===== config.mk =====
export PLATFORM = asap7
export DESIGN_NAME = dm_cache_ctrl
export DESIGN_NICKNAME = d
export VERILOG_FILES = /design/src/rtl/dm_cache_ctrl.sv
export SDC_FILE = /design/constraint.sdc
export NUM_CORES = 1
export LEC_CHECK = 0
export ABC_AREA = 1
export ABC_CLOCK_PERIOD_IN_PS = 360
export BUFFER_PORTS_ARGS = -buffer_cell BUFx4_ASAP7_75t_R
export CORE_ASPECT_RATIO = 1.75
export CORE_MARGIN = 1.5
export CORE_UTILIZATION = 54
export CORNER = TC
export DETAILED_ROUTE_END_ITERATION = 10
export PLACE_DENSITY = 0.9
export SYNTH_ARGS = -nofsm -noshare
export SYNTH_HDL_FRONTEND = slang
export SYNTH_SLANG_ARGS = --single-unit

===== constraint.sdc =====
# times in ps, capacitances in fF
create_clock -name clk -period 360 [get_ports clk]
set_input_delay 108 -clock clk [delete_from_list [all_inputs] [get_ports clk]]
set_output_delay 108 -clock clk [all_outputs]
set_load 0.5 [all_outputs]

===== src/rtl/dm_cache_ctrl.sv =====
// Direct-mapped, write-back, write-allocate cache controller, one word per line.
// Handles a single outstanding CPU request with dirty-line write-back ahead of the line fetch.
`timescale 1ns/1ps
module dm_cache_ctrl #(
   parameter int ADDR_W  = 8,
   parameter int DATA_W  = 8,
   parameter int INDEX_W = 2,
   parameter int CNT_W   = 16
) (
   input  logic              clk,
   input  logic              rst,
   input  logic              cpu_req_valid,
   input  logic              cpu_req_rw,
   input  logic [ADDR_W-1:0] cpu_req_addr,
   input  logic [DATA_W-1:0] cpu_req_datain,
   output logic [DATA_W-1:0] cpu_req_dataout,
   output logic              cpu_resp_valid,
   output logic              cache_ready,
   output logic              mem_req_valid,
   output logic              mem_req_rw,
   output logic [ADDR_W-1:0] mem_req_addr,
   output logic [DATA_W-1:0] mem_req_dataout,
   input  logic [DATA_W-1:0] mem_req_datain,
   input  logic              mem_req_ready,
   output logic [CNT_W-1:0]  hit_cnt,
   output logic [CNT_W-1:0]  miss_cnt
);
   // state      | meaning
   // IDLE       | waiting for a CPU request (cache_ready high)
   // COMPARE    | tag lookup on the latched request
   // WRITE_BACK | dirty victim being written to memory
   // ALLOCATE   | line fetch for the latched address
   localparam int TAG_W = ADDR_W - INDEX_W;
   localparam int LINES = 1 << INDEX_W;

   typedef enum logic [1:0] {IDLE, COMPARE, WRITE_BACK, ALLOCATE} state_t;

   state_t             state;
   logic [ADDR_W-1:0]  req_addr;
   logic [DATA_W-1:0]  req_data;
   logic               req_rw;
   logic [DATA_W-1:0]  data_arr [LINES];
   logic [TAG_W-1:0]   tag_arr  [LINES];
   logic [LINES-1:0]   line_valid;
   logic [LINES-1:0]   line_dirty;
   logic [INDEX_W-1:0] idx;
   logic [TAG_W-1:0]   tag;
   logic               hit;
   logic               fill_done;

   assign idx         = req_addr[INDEX_W-1:0];
   assign tag         = req_addr[ADDR_W-1:INDEX_W];
   assign hit         = line_valid[idx] && (tag_arr[idx] == tag);
   assign fill_done   = (state == ALLOCATE) && mem_req_ready;
   assign cache_ready = (state == IDLE);

   // Data and tag storage carry no reset; line_valid guards their contents.
   always_ff @(posedge clk) begin
      if (state == COMPARE && hit && req_rw)
         data_arr[idx] <= req_data;
      if (fill_done) begin
         tag_arr[idx]  <= tag;
         data_arr[idx] <= req_rw ? req_data : mem_req_datain;
      end
   end

   always_ff @(posedge clk or posedge rst) begin
      if (rst) begin
         state           <= IDLE;
         req_addr        <= '0;
         req_data        <= '0;
         req_rw          <= 1'b0;
         line_valid      <= '0;
         line_dirty      <= '0;
         cpu_req_dataout <= '0;
         cpu_resp_valid  <= 1'b0;
         hit_cnt         <= '0;
         miss_cnt        <= '0;
      end else begin
         cpu_resp_valid <= 1'b0;
         case (state)
            IDLE: begin
               if (cpu_req_valid) begin
                  req_addr <= cpu_req_addr;
                  req_data <= cpu_req_datain;
                  req_rw   <= cpu_req_rw;
                  state    <= COMPARE;
               end
            end
            COMPARE: begin
               if (hit) begin
                  if (req_rw)
                     line_dirty[idx] <= 1'b1;
                  else
                     cpu_req_dataout <= data_arr[idx];
                  cpu_resp_valid <= 1'b1;
                  if (hit_cnt != '1)
                     hit_cnt <= hit_cnt + CNT_W'(1);
                  state <= IDLE;
               end else begin
                  if (miss_cnt != '1)
                     miss_cnt <= miss_cnt + CNT_W'(1);
                  state <= (line_valid[idx] && line_dirty[idx]) ? WRITE_BACK : ALLOCATE;
               end
            end
            WRITE_BACK: begin
               if (mem_req_ready)
                  state <= ALLOCATE;
            end
            ALLOCATE: begin
               if (mem_req_ready) begin
                  line_valid[idx] <= 1'b1;
                  line_dirty[idx] <= req_rw;
                  if (!req_rw)
                     cpu_req_dataout <= mem_req_datain;
                  cpu_resp_valid <= 1'b1;
                  state          <= IDLE;
               end
            end
            default: state <= IDLE;
         endcase
      end
   end

   // Memory port is decoded from state so it drops as soon as reset clears the state.
   always_comb begin
      mem_req_valid   = 1'b0;
      mem_req_rw      = 1'b0;
      mem_req_addr    = req_addr;
      mem_req_dataout = '0;
      case (state)
         WRITE_BACK: begin
            mem_req_valid   = 1'b1;
            mem_req_rw      = 1'b1;
            mem_req_addr    = {tag_arr[idx], idx};
            mem_req_dataout = data_arr[idx];
         end
         ALLOCATE: begin
            mem_req_valid = 1'b1;
         end
         default: ;
      endcase
   end
endmodule


After elaboration in Yosys (flattened, before gate mapping)
Memory sizes are Yosys's and may differ from the RTL's.
Cells that the tools add are included.
Operators by class
  bitwise logic cells: 4
  multiplexer cells: 35
  eq/ne operators: 13
  reductions and logical operators: 16
  add/subtract/negate cells: 2
  order comparisons: 2
Operators by type and width (number)
  $mux W8: 8
  $add A16 B1 Y16 const B: 2
  $ne A16 B16 Y1 const B: 2
  $pmux W8 S2: 1
  $ne A2 B2 Y1 const B: 7
  $mux W1: 12
  $mux W4: 3
  $reduce_and A3 Y1: 3
  $mux W2: 4
  $or A4 B4 Y4: 2
  $pmux W2 S4: 1
  $pmux W4 S2: 1
  $eq A6 B6 Y1: 1
  $logic_and A1 B1 Y1: 6
  $reduce_and A5 Y1: 1
  $bmux W1 S2: 2
  $bwmux W4: 1
  $eq A2 B2 Y1 const B: 2
  $reduce_and A2 Y1: 2
  $reduce_and A4 Y1: 1
  $lt A2 B3 Y1 const B: 1
  $demux W1 S2: 1
  $eq A2 B1 Y1 const B: 1
  $ge A2 B1 Y1 const B: 1
  other kinds (6): 6
Storage, ports and cells
  input port bits: 29
  register bits after elaboration: 68
  output and inout port bits: 60
  RAM bits: 56
  memories: 2
  word-level logic and storage cells: 84
Memory list
  data_arr: depth 4, bits a word 8, rd ports 1, clocked after memory_dff 0, write ports 1, line 42  | logic [DATA_W-1:0] data_arr [LINES];
  tag_arr: depth 4, bits a word 6, rd ports 1, clocked after memory_dff 0, write ports 1, line 43  | logic [TAG_W-1:0] tag_arr [LINES];

Longest topological paths before layout
Gate-level depths: netlist of run 1.
  word-level depth: 8
  mapped depth: 15
  depth with buffers taken out: 13

Worst setup path after synthesis of run 1
Ideal clock, no wire load.
  path type: register to output
  start: register req_addr[0]
  end: output port mem_req_dataout[2]
  path slack: -18.4 ps
  data required time: 252.0 ps
  data arrival time: 270.4 ps
  cell stages (with the launch flop): 8
  path buffers: 4
  cells stage by stage: DFFASRHQNx1 > BUFx12f > BUFx4f > AND2x2 > BUFx2 > BUFx2 > AO221x1 > AND2x2
Between the ends
  longest elaborated chain between the ends: 2
RTL lines
  start: declaration: line 39  | logic [ADDR_W-1:0] req_addr;
  start signal: assignment: line 84  | req_addr <= cpu_req_addr;
  $mem_v2 Z4 W8
  $mux W8: line 131  | case (state)
  end: declaration: line 22  | output logic [DATA_W-1:0] mem_req_dataout,
No other way between the ends.

Worst setup path after layout of run 1
  start: register req_addr[0]
  end: output port mem_req_dataout[4]
The elaborated chain is that of the path after synthesis.

==> summary.json, run 1 <==
{
  "outcome": {"value": "finished with violations"},
  "floorplan.die_area": {"value": 306, "unit": "um2"},
  "root_buffer_cell": {"value": "BUFx4"},
  "design.final.nets": {"value": 1109},
  "routed-wl-m3": {"value": 1.47, "unit": "mm"},
  "crit_type": {"value": "reg2out"},
  "max_cap_viol_count": {"value": 0},
  "crit_path_arrival_time": {"value": 341, "unit": "ps"},
  "dpl_cell_area": {"value": 131, "unit": "um2"},
  "synth-seq-cells": {"value": 124},
  "ys_types": {"value": 35},
  "routabilityCongestion": {"value": 0.529},
  "die_width": {"value": 13.9, "unit": "um"},
  "ir_worst_vdd": {"value": 9.48, "unit": "mV"},
  "slew_headroom": {"value": 64.8, "unit": "%"},
  "layout-drive-gt1-share": {"value": 37.9, "unit": "%"},
  "fin_crit_sh": {"value": 125, "unit": "%"},
  "worstHoldEndpoint": {"value": "req_data[6]"},
  "clock_path_buffers": {"value": 2},
  "max_freq": {"value": 2230, "unit": "MHz"},
  "m4_wirelength_from_detailed_routing": {"value": 183, "unit": "um"},
  "grt_pass1_wl": {"value": 3.94, "unit": "mm"},
  "core_area": {"value": 205, "unit": "um2"},
  "critPathLaunchType": {"value": "flop"},
  "synthToLayoutAreaGrowth": {"value": 32.3, "unit": "%"},
  "hold_path_startpoint": {"value": "cpu_req_datain[6]"},
  "p_per_area": {"value": 19500, "unit": "nW/um2"},
  "hpwl": {"value": 1.75, "unit": "mm"},
  "critPathSlowestCell": {"value": "DFFASRHQNx1"},
  "synth.largest_area_cell": {"value": "DFFASRHQNx1"},
  "fin_util": {"value": 72.0, "unit": "%"},
  "io_buffer_count": {"value": 88},
  "grt_max_degree": {"value": 35},
  "floorplan.rows": {"value": 70},
  "fin_tns_setup": {"value": -5578, "unit": "ps"},
  "synth_top_area_share": {"value": 23.1, "unit": "%"},
  "hold-worst-slack": {"value": 51.0, "unit": "ps"},
  "antennaDiodeCount": {"value": 0},
  "leakage_power_total": {"value": 130, "unit": "nW"},
  "tritoncts": {"value": "built"},
  "delay_of_the_slowest_cell_on_the_worst_path": {"value": 67, "unit": "ps"},
  "ff2ff_setup_slack": {"value": -69, "unit": "ps"},
  "worst_setup_hold_path_clk_slew": {"value": 15, "unit": "ps"},
  "number_of_buffers_added_by_the_clock_tree_synthesis_step": {"value": 17},
  "grt_remaining_overflow": {"value": 0},
  "synth_ff_type": {"value": "DFFASRHQNx1"},
  "timing.final.ws_setup": {"value": -89.4, "unit": "ps"},
  "wire_per_inst": {"value": 2.00, "unit": "um"},
  "seq_area_frac_synth": {"value": 37.7, "unit": "%"},
  "initialDrtViolationCount": {"value": 135},
  "drtAntennaViolNets": {"value": 0},
  "hold-path-cell-count": {"value": 2},
  "clock-sinks": {"value": 124},
  "initial_core_util": {"value": 54.5, "unit": "%"},
  "post_drt_via_cell_ratio": {"value": 6.49},
  "async_flop_share": {"value": 54.8, "unit": "%"},
  "synth_cells": {"value": 829},
  "drt_pass1_iterations": {"value": 4},
  "worstPathRequired": {"value": 252, "unit": "ps"},
  "rr_startpoint": {"value": "req_addr[0]"},
  "most_common_cell_after_layout_fill_and_taps_aside": {"value": "INVx1"},
  "unrepaired_setup_endpoints_after_global_routing": {"value": "true"},
  "cts.htree.levels": {"value": 4},
  "timing.final.setup_violations": {"value": 92},
  "crit_path_frequent_cell": {"value": "BUFx6f"},
  "worst-path-max-fanout": {"value": 5},
  "hold_path_class": {"value": "in2reg"},
  "via_count_of_the_first_global_routing_pass": {"value": 7688},
  "final_period_minus_worst_setup_slack": {"value": 449, "unit": "ps"},
  "timing.critical_path.cells": {"value": "BUFx6f > INVx5 > NOR2x2 > BUFx6f > AO22x2 > AO221x1 > AND2x2 > BUFx6f"},
  "die_y": {"value": 22.0, "unit": "um"},
  "most-common-layout-cells": {"value": "INVx1 (113), NOR2x1 (94), OAI21x1 (89), BUFx3 (89), BUFx4 (81)"},
  "worstRegToRegCells": {"value": 15},
  "synth.yosys.warnings": {"value": 1},
  "final-hold-violation-count": {"value": 0},
  "drt-total-wl": {"value": 2.47, "unit": "mm"},
  "worstSkewPairLatency": {"value": 84, "unit": "ps"},
  "floorplan.io_pins": {"value": 89},
  "synthesis.area": {"value": 112, "unit": "um2"},
  "synthTopCellsByArea": {"value": "DFFASRHQNx1 (23%), DFFHQNx1 (15%), OAI21x1 (9.3%)"},
  "failed_checks": {"value": "negative setup slack"},
  "post_route_cell_area": {"value": 148, "unit": "um2"},
  "final_max_slew_viols": {"value": 0},
  "routed-via-count": {"value": 8000},
  "critical_r2r_capture": {"value": "hit_cnt[0]"},
  "route.layer.m2.wl": {"value": 731, "unit": "um"},
  "groute.usage.overall": {"value": 9.93, "unit": "%"},
  "finClkSkew": {"value": 6.16, "unit": "ps"},
  "drt_drc_violations_left": {"value": 0},
  "synthesis.area_per_instance": {"value": 0.135, "unit": "um2"},
  "tightest_slew": {"value": 113, "unit": "ps"},
  "critPathCaptureType": {"value": "primary output"}
}
[cell usage after synthesis (4+ instances only)]
cell type    instances
OAI22x1              4
AND3x1              11
DFFHQNx1            56
OAI21x1             89
AO21x1              72
AO221x1              9
XOR2x2              29
BUFx12f              6
NAND3x1             41
AO22x1               9
DFFASRHQNx1         68
AND2x2              23
BUFx2               29
NAND2x2             32
INVx1              115
BUFx6f               7
BUFx4f               4
NAND2x1             81
NOR2x1             105
AOI21x1             12
[repair_timing]
| item | 4_1_cts | 5_1_grt |
|---|---|---|
| hold buffers | 0 | 0 |
| setup buffers | 19 | 11 |
| pin swaps | 67 | 15 |
| gates cloned | 9 | 0 |
| endpoints found under the setup margin | 88 | 95 |
| resized for setup | 119 | 6 |
[report_power, final]
part	internal, W	leakage, nW	switching [W]
combinational	0.000767	99.2	0.000938
sequential	0.000614	23.4	0.000111
clock	0.000281	7.55	0.000168
total	0.00166	130	0.00122
[flip-flops by register name, summed over array words and instances (netlist names)]
| signal | count |
|---|---|
| req_data | 8 |
| cpu_resp_valid | 1 |
| miss_cnt | 16 |
| req_addr | 8 |
| data_arr | 32 |
| req_rw | 1 |
| hit_cnt | 16 |
| tag_arr | 24 |
| state | 2 |
| line_dirty | 4 |
| line_valid | 4 |
| cpu_req_dataout | 8 |
[worst max path at each step]
stage | from | end | slack, ps | cells past startpoint
6_report | req_addr[0] | mem_req_dataout[4] | -89 | 8
5_1_grt | req_addr[0] | mem_req_dataout[7] | -97 | 8
4_1_cts | req_addr[0] | mem_req_dataout[3] | -89 | 8
3_5_place_dp | req_addr[0] | data_arr[2][5] | -16 | 15
3_3_place_gp | req_addr[0] | data_arr[1][0] | -8 | 15
2_1_floorplan | req_addr[0] | mem_req_dataout[2] | -3 | 7
[final cells by class]
cell class / count / area, um2
multi-input cells: 537 / 65.0
repair buffers: 214 / 23.1
inverters: 118 / 5.29
clock buffers: 27 / 4.94
well taps: 140 / 4.08
clock inverters: 5 / 0.335
fillers: 821 / 57.4
flip-flops and latches: 124 / 42.1
tie cells: 68 / 2.97
[kinds of logic after synthesis]
kind of cell | synth area share (%)
AOI/OAI and AO/OA | 19.7
xor gates and xnor gates | 4.45
buffers and inverters | 9.57
DFF | 37.7
other | 0.0391
and+or+nand+nor | 28.5
[per-layer routing]
layer | track usage (%) | share of wire (%) | up-vias
M4 | 1.93 | 7.4 | 88
M6 | 0 | 0 | 0
M1 | - | - | 3032
M7 | 0 | 0 | -
M3 | 24.4 | 59 | 477
M2 | 18.2 | 30 | 4403
M5 | 2.91 | 3.6 | 0
[critical path: cells and delay by family (launching register included)]
kind / cells / cell delay (ps)
DFF: 1 / 67
buffers and inverters: 4 / 80
and+or+nand+nor: 2 / 41
AOI/OAI and AO/OA: 2 / 64
[through the flow]
stage | power, W | setup WS (ps) | instances
floorplan | 0.00183 | -3.45 | 896
global placement | 0.00214 | -7.99 | 1162
detailed placement | 0.00216 | -15.9 | 1162
CTS | 0.00282 | -88.9 | 1222
finish | 0.00288 | -89.4 | 1233
global route | 0.00296 | -97.3 | 1233
Power figures use the tool's default switching activity.
==> run 2, diff against run 1 <==
SETUP_SLACK_MARGIN = 2.0   (was default)
==> run 2 against run 1 <==
  * The flow still finishes with violations (negative setup slack)
  * Non-clock buffer count grew 14
  * Clock power grew 18%
  * Critical path depth is the same
  * Cell area is essentially flat
  * Clock skew shrank 0.76 ps
  * Core utilization shrank 0.071 points
  * Power grew 2.0%
  * Combinational power is essentially flat
  * Largest cell class unchanged
  * Largest power group unchanged
==> summary.json, run 2 (same netlist as run 1, synthesis figures left out) <==
{
  "max_flop_register": {"value": "data_arr", "change": "unchanged"},
  "final_period_minus_worst_setup_slack": {"value": 445, "unit": "ps", "change": "was 449 ps"},
  "floorplan.rows": {"value": 70, "change": "unchanged"},
  "cp.depth": {"value": 8, "change": "unchanged"},
  "layout-drive-gt1-share": {"value": 36.6, "unit": "%", "change": "was 37.9%"},
  "failed_checks": {"value": "negative setup slack", "change": "unchanged"},
  "unrepaired_setup_endpoints_after_global_routing": {"value": "true", "change": "unchanged"},
  "synthToLayoutAreaGrowth": {"value": 32.1, "unit": "%", "change": "was 32.3%"},
  "design.final.nets": {"value": 1123, "change": "was 1109"},
  "worstSkewPairLatency": {"value": 84, "unit": "ps", "change": "about the same"},
  "timing.final.setup_violations": {"value": 92, "change": "unchanged"},
  "hold-path-cell-count": {"value": 2, "change": "unchanged"},
  "floorplan.die_area": {"value": 306, "unit": "um2", "change": "unchanged"},
  "dp_slack": {"value": -21.2, "unit": "ps", "change": "was -15.9 ps"},
  "tightest_slew": {"value": 118, "unit": "ps", "change": "was 113 ps"},
  "worstHoldEndpoint": {"value": "req_addr[6]", "change": "was req_data[6]"},
  "critPathTopFamily": {"value": "buffers and inverters", "change": "unchanged"},
  "critPathCaptureType": {"value": "primary output", "change": "unchanged"},
  "number_of_buffers_added_by_the_clock_tree_synthesis_step": {"value": 17, "change": "unchanged"},
  "layoutNonFillerInstCount": {"value": 1247, "change": "was 1233"},
  "grt_pass1_wl": {"value": 3.95, "unit": "mm", "change": "was 3.94 mm"},
  "floorplan.io_pins": {"value": 89, "change": "unchanged"},
  "most-common-layout-cells": {"value": "INVx1 (112), BUFx3 (98), OAI21x1 (89)", "change": "was INVx1 (113), NOR2x1 (94), OAI21x1 (89), BUFx3 (89), BUFx4 (81)"},
  "dpl_cell_area": {"value": 131, "unit": "um2", "change": "about the same"},
  "ff2ff_setup_slack": {"value": -68, "unit": "ps", "change": "was -69 ps"},
  "max_freq": {"value": 2250, "unit": "MHz", "change": "was 2230 MHz"},
  "fin_util": {"value": 72.0, "unit": "%", "change": "about the same"},
  "fin_crit_sh": {"value": 123, "unit": "%", "change": "was 125%"},
  "via_count_of_the_first_global_routing_pass": {"value": 7889, "change": "was 7688"},
  "final_max_slew_viols": {"value": 0, "change": "unchanged"},
  "post_route_cell_area": {"value": 148, "unit": "um2", "change": "about the same"},
  "post_drt_via_cell_ratio": {"value": 6.58, "change": "was 6.49"},
  "initial_core_util": {"value": 54.5, "unit": "%", "change": "unchanged"},
  "initialDrtViolationCount": {"value": 130, "change": "was 135"},
  "routed-via-count": {"value": 8210, "change": "was 8000"},
  "drt_drc_violations_left": {"value": 0, "change": "unchanged"},
  "largest_reg_flops": {"value": 32, "change": "unchanged"},
  "hold_path_startpoint": {"value": "cpu_req_addr[6]", "change": "was cpu_req_datain[6]"},
  "core_area": {"value": 205, "unit": "um2", "change": "unchanged"},
  "max_cap_viol_count": {"value": 0, "change": "unchanged"},
  "crit_type": {"value": "reg2out", "change": "unchanged"},
  "dp_cells": {"value": 1160, "change": "was 1162"},
  "worst-path-max-fanout": {"value": 6, "change": "was 5"},
  "critical_r2r_capture": {"value": "data_arr[3][6]", "change": "was hit_cnt[0]"},
  "root_buffer_cell": {"value": "BUFx4", "change": "unchanged"},
  "clock-sinks": {"value": 124, "change": "unchanged"},
  "hold_path_class": {"value": "in2reg", "change": "unchanged"},
  "drt-total-wl": {"value": 2.56, "unit": "mm", "change": "was 2.47 mm"},
  "die_y": {"value": 22.0, "unit": "um", "change": "unchanged"},
  "timing.critical_path.buf_inv": {"value": 4, "change": "unchanged"},
  "die_width": {"value": 13.9, "unit": "um", "change": "unchanged"},
  "reg.largest.list": {"value": "data_arr: 32 flops, tag_arr: 24 flops", "change": "unchanged"},
  "drtAntennaViolNets": {"value": 0, "change": "unchanged"},
  "wire_per_inst": {"value": 2.05, "unit": "um", "change": "was 2.00 um"},
  "grt_remaining_overflow": {"value": 0, "change": "unchanged"},
  "ir_worst_vdd": {"value": 10.2, "unit": "mV", "change": "was 9.48 mV"},
  "clock_path_buffers": {"value": 2, "change": "unchanged"},
  "rr_startpoint": {"value": "req_addr[0]", "change": "unchanged"},
  "most_common_cell_after_layout_fill_and_taps_aside": {"value": "INVx1", "change": "unchanged"},
  "leakage_power_total": {"value": 136, "unit": "nW", "change": "was 130 nW"},
  "critPathLaunchType": {"value": "flop", "change": "unchanged"},
  "io_buffer_count": {"value": 88, "change": "unchanged"},
  "critPathSlowestCell": {"value": "DFFASRHQNx1", "change": "unchanged"},
  "worstRegToRegCells": {"value": 18, "change": "was 15"},
  "timing.final.ws_setup": {"value": -84.6, "unit": "ps", "change": "was -89.4 ps"},
  "tritoncts": {"value": "built", "change": "unchanged"},
  "groute.usage.overall": {"value": 9.97, "unit": "%", "change": "was 9.93%"},
  "finClkSkew": {"value": 5.40, "unit": "ps", "change": "was 6.16 ps"},
  "antennaDiodeCount": {"value": 0, "change": "unchanged"},
  "cts.htree.levels": {"value": 4, "change": "unchanged"},
  "timing.critical_path.cells": {"value": "BUFx6f > INVx6 > NOR2x2 > BUFx6f > AO22x2 > AO221x1 > AND2x2 > BUFx6f", "change": "was BUFx6f > INVx5 > NOR2x2 > BUFx6f > AO22x2 > AO221x1 > AND2x2 > BUFx6f"},
  "p_per_area": {"value": 19900, "unit": "nW/um2", "change": "was 19500 nW/um2"},
  "drt_pass1_iterations": {"value": 4, "change": "unchanged"},
  "final-hold-violation-count": {"value": 0, "change": "unchanged"},
  "slew_headroom": {"value": 63.0, "unit": "%", "change": "was 64.8%"},
  "grt_max_degree": {"value": 35, "change": "unchanged"},
  "fin_total_pwr": {"value": 0.00294, "unit": "W", "change": "was 0.00288 W"},
  "worstPathRequired": {"value": 252, "unit": "ps", "change": "about the same"},
  "outcome": {"value": "finished with violations", "change": "unchanged"},
  "worst_setup_hold_path_clk_slew": {"value": 15, "unit": "ps", "change": "about the same"},
  "crit_path_arrival_time": {"value": 337, "unit": "ps", "change": "was 341 ps"},
  "delay_of_the_slowest_cell_on_the_worst_path": {"value": 64, "unit": "ps", "change": "was 67 ps"},
  "routabilityCongestion": {"value": 0.553, "change": "was 0.529"},
  "hpwl": {"value": 1.76, "unit": "mm", "change": "was 1.75 mm"},
  "crit_path_frequent_cell": {"value": "BUFx6f", "change": "unchanged"}
}
## run 2: cell count changes in the layout (fill, tap and decap cells not counted), sizes merged
cell	delta
BUF	+15
INV	-1
## run 2: layout make-up
type	count	area, um2
multi-input cells	537	61.1
inverters	118	5.34
clock buffers	28	6.07
fillers	854	57.5
well taps	140	4.08
repair buffers	228	25.6
flip-flops and latches	124	42.1
clock inverters	4	0.321
tie cells	68	2.97
## run 2: how the worst max path moves through the flow
stage                      startpoint            endpoint
after CTS                 req_addr[0]  mem_req_dataout[0]
after global placement    req_addr[0]      data_arr[0][0]
after detailed placement  req_addr[0]      data_arr[1][1]
after floorplan           req_addr[0]      data_arr[0][0]
after global routing      req_addr[0]  mem_req_dataout[2]
final                     req_addr[0]  mem_req_dataout[2]
## run 2: report_power, final
group          total (W)  leakage [nW]  switching [W]  internal, W
Combinational    0.00168           103       0.000894     0.000784
Sequential      0.000726          23.4       0.000112     0.000614
Clock           0.000533          9.48       0.000177     0.000355
Total            0.00294           136        0.00118      0.00175
## run 2: per-layer routing
layer	vias to the layer above	wire length, um	global-route usage (%)
M4	121	193	2.01
M2	4478	743	18.0
M6	0	0	0
M5	2	131	3.50
M7	-	0	0
M1	3090	-	-
M3	519	1490	24.2
## run 2: what timing repair did
item	CTS	global route
endpoints found under the setup margin	91	95
setup buffers	31	15
hold buffers	0	0
resized for setup	101	20
cloned	10	3
pin swaps	52	16
## run 2: stage by stage
step	TNS [ps]	hold WS (ps)
3_5_place_dp	-1099	56.8
4_1_cts	-4157	49.9
5_1_grt	-5935	47.6
2_1_floorplan	0	55.0
3_3_place_gp	-595	58.1
6_report	-4767	52.0
==> run 3, diff against run 2 <==
ABC_CLOCK_PERIOD_IN_PS = 430   (was 360)
CORE_UTILIZATION = 56   (was 54)
PLACE_DENSITY = 0.89   (was 0.9)
RECOVER_POWER = 100   (was default)
clock period = 430 ps   (was 360 ps; I/O delays follow)
==> run 3 against run 2 <==
  * The flow still finishes with violations (negative setup slack)
  * Cell area decreased by 8.4%
  * Combinational power decreased by 29%
  * Register-to-register slack better by 77 ps
  * Critical path depth is the same
  * Clock power fell by 26%
  * Wire length is 9.2% lower
  * Global-route usage fell by 0.40 points
  * Die area down 2.9%
  * Sequential share of layout area is 2.6 points higher
  * Hold slack better by 7.5 ps
  * Sequential power fell by 16%
  * Flip-flop and latch count is the same
  * Critical path type unchanged
==> summary.json, run 3 (same netlist as run 1, synthesis figures left out) <==
{
  "hold-worst-slack": {"value": 59.5, "unit": "ps", "change": "was 52.0 ps"},
  "max_cap_viol_count": {"value": 0, "change": "unchanged"},
  "max_flop_register": {"value": "data_arr", "change": "unchanged"},
  "layout-drive-gt1-share": {"value": 28.4, "unit": "%", "change": "was 36.6%"},
  "p_per_area": {"value": 16200, "unit": "nW/um2", "change": "was 19900 nW/um2"},
  "drt-total-wl": {"value": 2.32, "unit": "mm", "change": "was 2.56 mm"},
  "fin_total_pwr": {"value": 0.00220, "unit": "W", "change": "was 0.00294 W"},
  "m4_wirelength_from_detailed_routing": {"value": 185, "unit": "um", "change": "was 193 um"},
  "die_y": {"value": 21.7, "unit": "um", "change": "was 22.0 um"},
  "floorplan.die_area": {"value": 297, "unit": "um2", "change": "was 306 um2"},
  "critPathCaptureType": {"value": "primary output", "change": "unchanged"},
  "fillers": {"value": 896, "change": "was 854"},
  "post_drt_via_cell_ratio": {"value": 6.51, "change": "was 6.58"},
  "largest_reg_flops": {"value": 32, "change": "unchanged"},
  "timing.final.ws_setup": {"value": -37.6, "unit": "ps", "change": "was -84.6 ps"},
  "grt_max_degree": {"value": 45, "change": "was 35"},
  "worst_setup_hold_path_clk_slew": {"value": 15, "unit": "ps", "change": "about the same"},
  "worstPathRequired": {"value": 301, "unit": "ps", "change": "was 252 ps"},
  "via_count_of_the_first_global_routing_pass": {"value": 7270, "change": "was 7889"},
  "number_of_buffers_added_by_the_clock_tree_synthesis_step": {"value": 17, "change": "unchanged"},
  "slew_headroom": {"value": 33.6, "unit": "%", "change": "was 63.0%"},
  "fin_util": {"value": 69.2, "unit": "%", "change": "was 72.0%"},
  "initial_core_util": {"value": 57.2, "unit": "%", "change": "was 54.5%"},
  "drt_drc_violations_left": {"value": 0, "change": "unchanged"},
  "routabilityCongestion": {"value": 0.539, "change": "was 0.553"},
  "unrepaired_setup_endpoints_after_global_routing": {"value": "true", "change": "unchanged"},
  "routed-wl-m3": {"value": 1.37, "unit": "mm", "change": "was 1.49 mm"},
  "floorplan.io_pins": {"value": 89, "change": "unchanged"},
  "outcome": {"value": "finished with violations", "change": "unchanged"},
  "routed-via-count": {"value": 7609, "change": "was 8210"},
  "root_buffer_cell": {"value": "BUFx4", "change": "unchanged"},
  "final_period_minus_worst_setup_slack": {"value": 468, "unit": "ps"},
  "final-hold-violation-count": {"value": 0, "change": "unchanged"},
  "cts.htree.levels": {"value": 4, "change": "unchanged"},
  "fin_tns_setup": {"value": -420, "unit": "ps", "change": "was -4767 ps"},
  "tightest_slew": {"value": 213, "unit": "ps", "change": "was 118 ps"},
  "leakage_power_total": {"value": 113, "unit": "nW", "change": "was 136 nW"},
  "dpl_cell_area": {"value": 125, "unit": "um2", "change": "was 131 um2"},
  "tritoncts": {"value": "built", "change": "unchanged"},
  "max_freq": {"value": 2140, "unit": "MHz"},
  "timing.final.setup_violations": {"value": 14, "change": "was 92"},
  "ff2ff_setup_slack": {"value": 10, "unit": "ps", "change": "was -68 ps"},
  "route.layer.m2.wl": {"value": 664, "unit": "um", "change": "was 743 um"},
  "reg.largest.list": {"value": "data_arr: 32 flops, tag_arr: 24 flops", "change": "unchanged"},
  "wire_per_inst": {"value": 1.99, "unit": "um", "change": "was 2.05 um"},
  "synthToLayoutAreaGrowth": {"value": 21.0, "unit": "%", "change": "was 32.1%"},
  "core_area": {"value": 195, "unit": "um2", "change": "was 205 um2"},
  "critPathLaunchType": {"value": "flop", "change": "unchanged"},
  "groute.usage.overall": {"value": 9.58, "unit": "%", "change": "was 9.97%"},
  "worstSkewPairLatency": {"value": 85, "unit": "ps", "change": "was 84 ps"},
  "hold_path_class": {"value": "reg2reg", "change": "was in2reg"},
  "clock_path_buffers": {"value": 2, "change": "unchanged"},
  "io_buffer_count": {"value": 88, "change": "unchanged"},
  "failed_checks": {"value": "negative setup slack", "change": "unchanged"},
  "finClkSkew": {"value": 5.95, "unit": "ps", "change": "was 5.40 ps"},
  "floorplan.rows": {"value": 68, "change": "was 70"},
  "initialDrtViolationCount": {"value": 153, "change": "was 130"},
  "most_common_cell_after_layout_fill_and_taps_aside": {"value": "INVx1", "change": "unchanged"},
  "fin_crit_sh": {"value": 109, "unit": "%"},
  "crit_type": {"value": "reg2out", "change": "unchanged"},
  "most-common-layout-cells": {"value": "INVx1 (114), NOR2x1 (102), OAI21x1 (89)", "change": "was INVx1 (112), BUFx3 (98), OAI21x1 (89)"},
  "grt_pass1_wl": {"value": 3.63, "unit": "mm", "change": "was 3.95 mm"},
  "hpwl": {"value": 1.68, "unit": "mm", "change": "was 1.76 mm"},
  "design.final.nets": {"value": 1048, "change": "was 1123"},
  "ir_worst_vdd": {"value": 7.83, "unit": "mV", "change": "was 10.2 mV"},
  "worst-path-max-fanout": {"value": 5, "change": "was 6"},
  "antennaDiodeCount": {"value": 0, "change": "unchanged"},
  "drtAntennaViolNets": {"value": 0, "change": "unchanged"},
  "grt_remaining_overflow": {"value": 0, "change": "unchanged"},
  "final_max_slew_viols": {"value": 0, "change": "unchanged"},
  "crit_path_arrival_time": {"value": 339, "unit": "ps", "change": "was 337 ps"},
  "clock-sinks": {"value": 124, "change": "unchanged"},
  "post_route_cell_area": {"value": 135, "unit": "um2", "change": "was 148 um2"},
  "die_width": {"value": 13.7, "unit": "um", "change": "was 13.9 um"},
  "drt_pass1_iterations": {"value": 4, "change": "unchanged"}
}
==> run 3: cell count changes in the layout (fill, tap and decap cells not counted), sizes merged <==
cell / delta
BUF: -77
INV: +2
==> run 3: per-stage QoR <==
stage / worst slack, ps / std cells
after floorplan: 30.6 / 896
final: -37.6 / 1168
after global placement: 21.8 / 1100
after detailed placement: 18.8 / 1100
after global routing: -46.6 / 1168
after CTS: -34.5 / 1163
==> run 3: power by group <==
| group | total [W] | internal, W | switching [W] |
|---|---|---|---|
| registers | 0.000612 | 0.000514 | 0.0000977 |
| clock network | 0.000397 | 0.000250 | 0.000146 |
| logic | 0.00119 | 0.000520 | 0.000668 |
==> run 3: final cells by class <==
class | count | area [um2] | share of cell area, %
clock inverter | 6 | 0.481 | 0.356
inverter | 118 | 5.28 | 3.90
sequential | 124 | 42.1 | 31.1
multi-input combinational | 537 | 59.3 | 43.8
tap | 136 | 3.97 | 2.93
timing repair buffer | 153 | 16.0 | 11.8
tie | 68 | 2.97 | 2.20
clock buffer | 26 | 5.15 | 3.81
==> run 3: layer usage <==
layer	vias up	GRT usage, %
M4	98	2.39
M3	461	22.5
M2	4109	17.3
M6	0	0
M7	-	0
M1	2939	-
M5	2	3.64
==> run 3: path summary, 6_finish.rpt <==
kind / startpoint / depth (start not counted) / to
max: req_addr[0] / 8 / mem_req_dataout[7]
min reg2reg: line_dirty[1] / 1 / line_dirty[1]
max reg2reg: req_addr[0] / 17 / data_arr[0][3]
min: line_dirty[1] / 1 / line_dirty[1]
min in group asynchronous: rst / 2 / hit_cnt[13]
max in group asynchronous: rst / 3 / miss_cnt[11]
==> run 3: timing repair <==
item | CTS | global route
setup endpoints to repair | 14 | 72
setup buffers | 27 | 3
pin swaps | 19 | 14
gates cloned | 4 | 3
hold buffers | 0 | 0
gates resized for setup | 29 | 16
==> run 3: worst max-delay path, stage by stage (launching register included) <==
cell	delay (ps)
DFFASRHQNx1	73
BUFx3	31
INVx5	9
NOR2x2	13
BUFx6f	22
AO22x2	25
AO221x1	35
AND2x2	25
BUFx6f	17
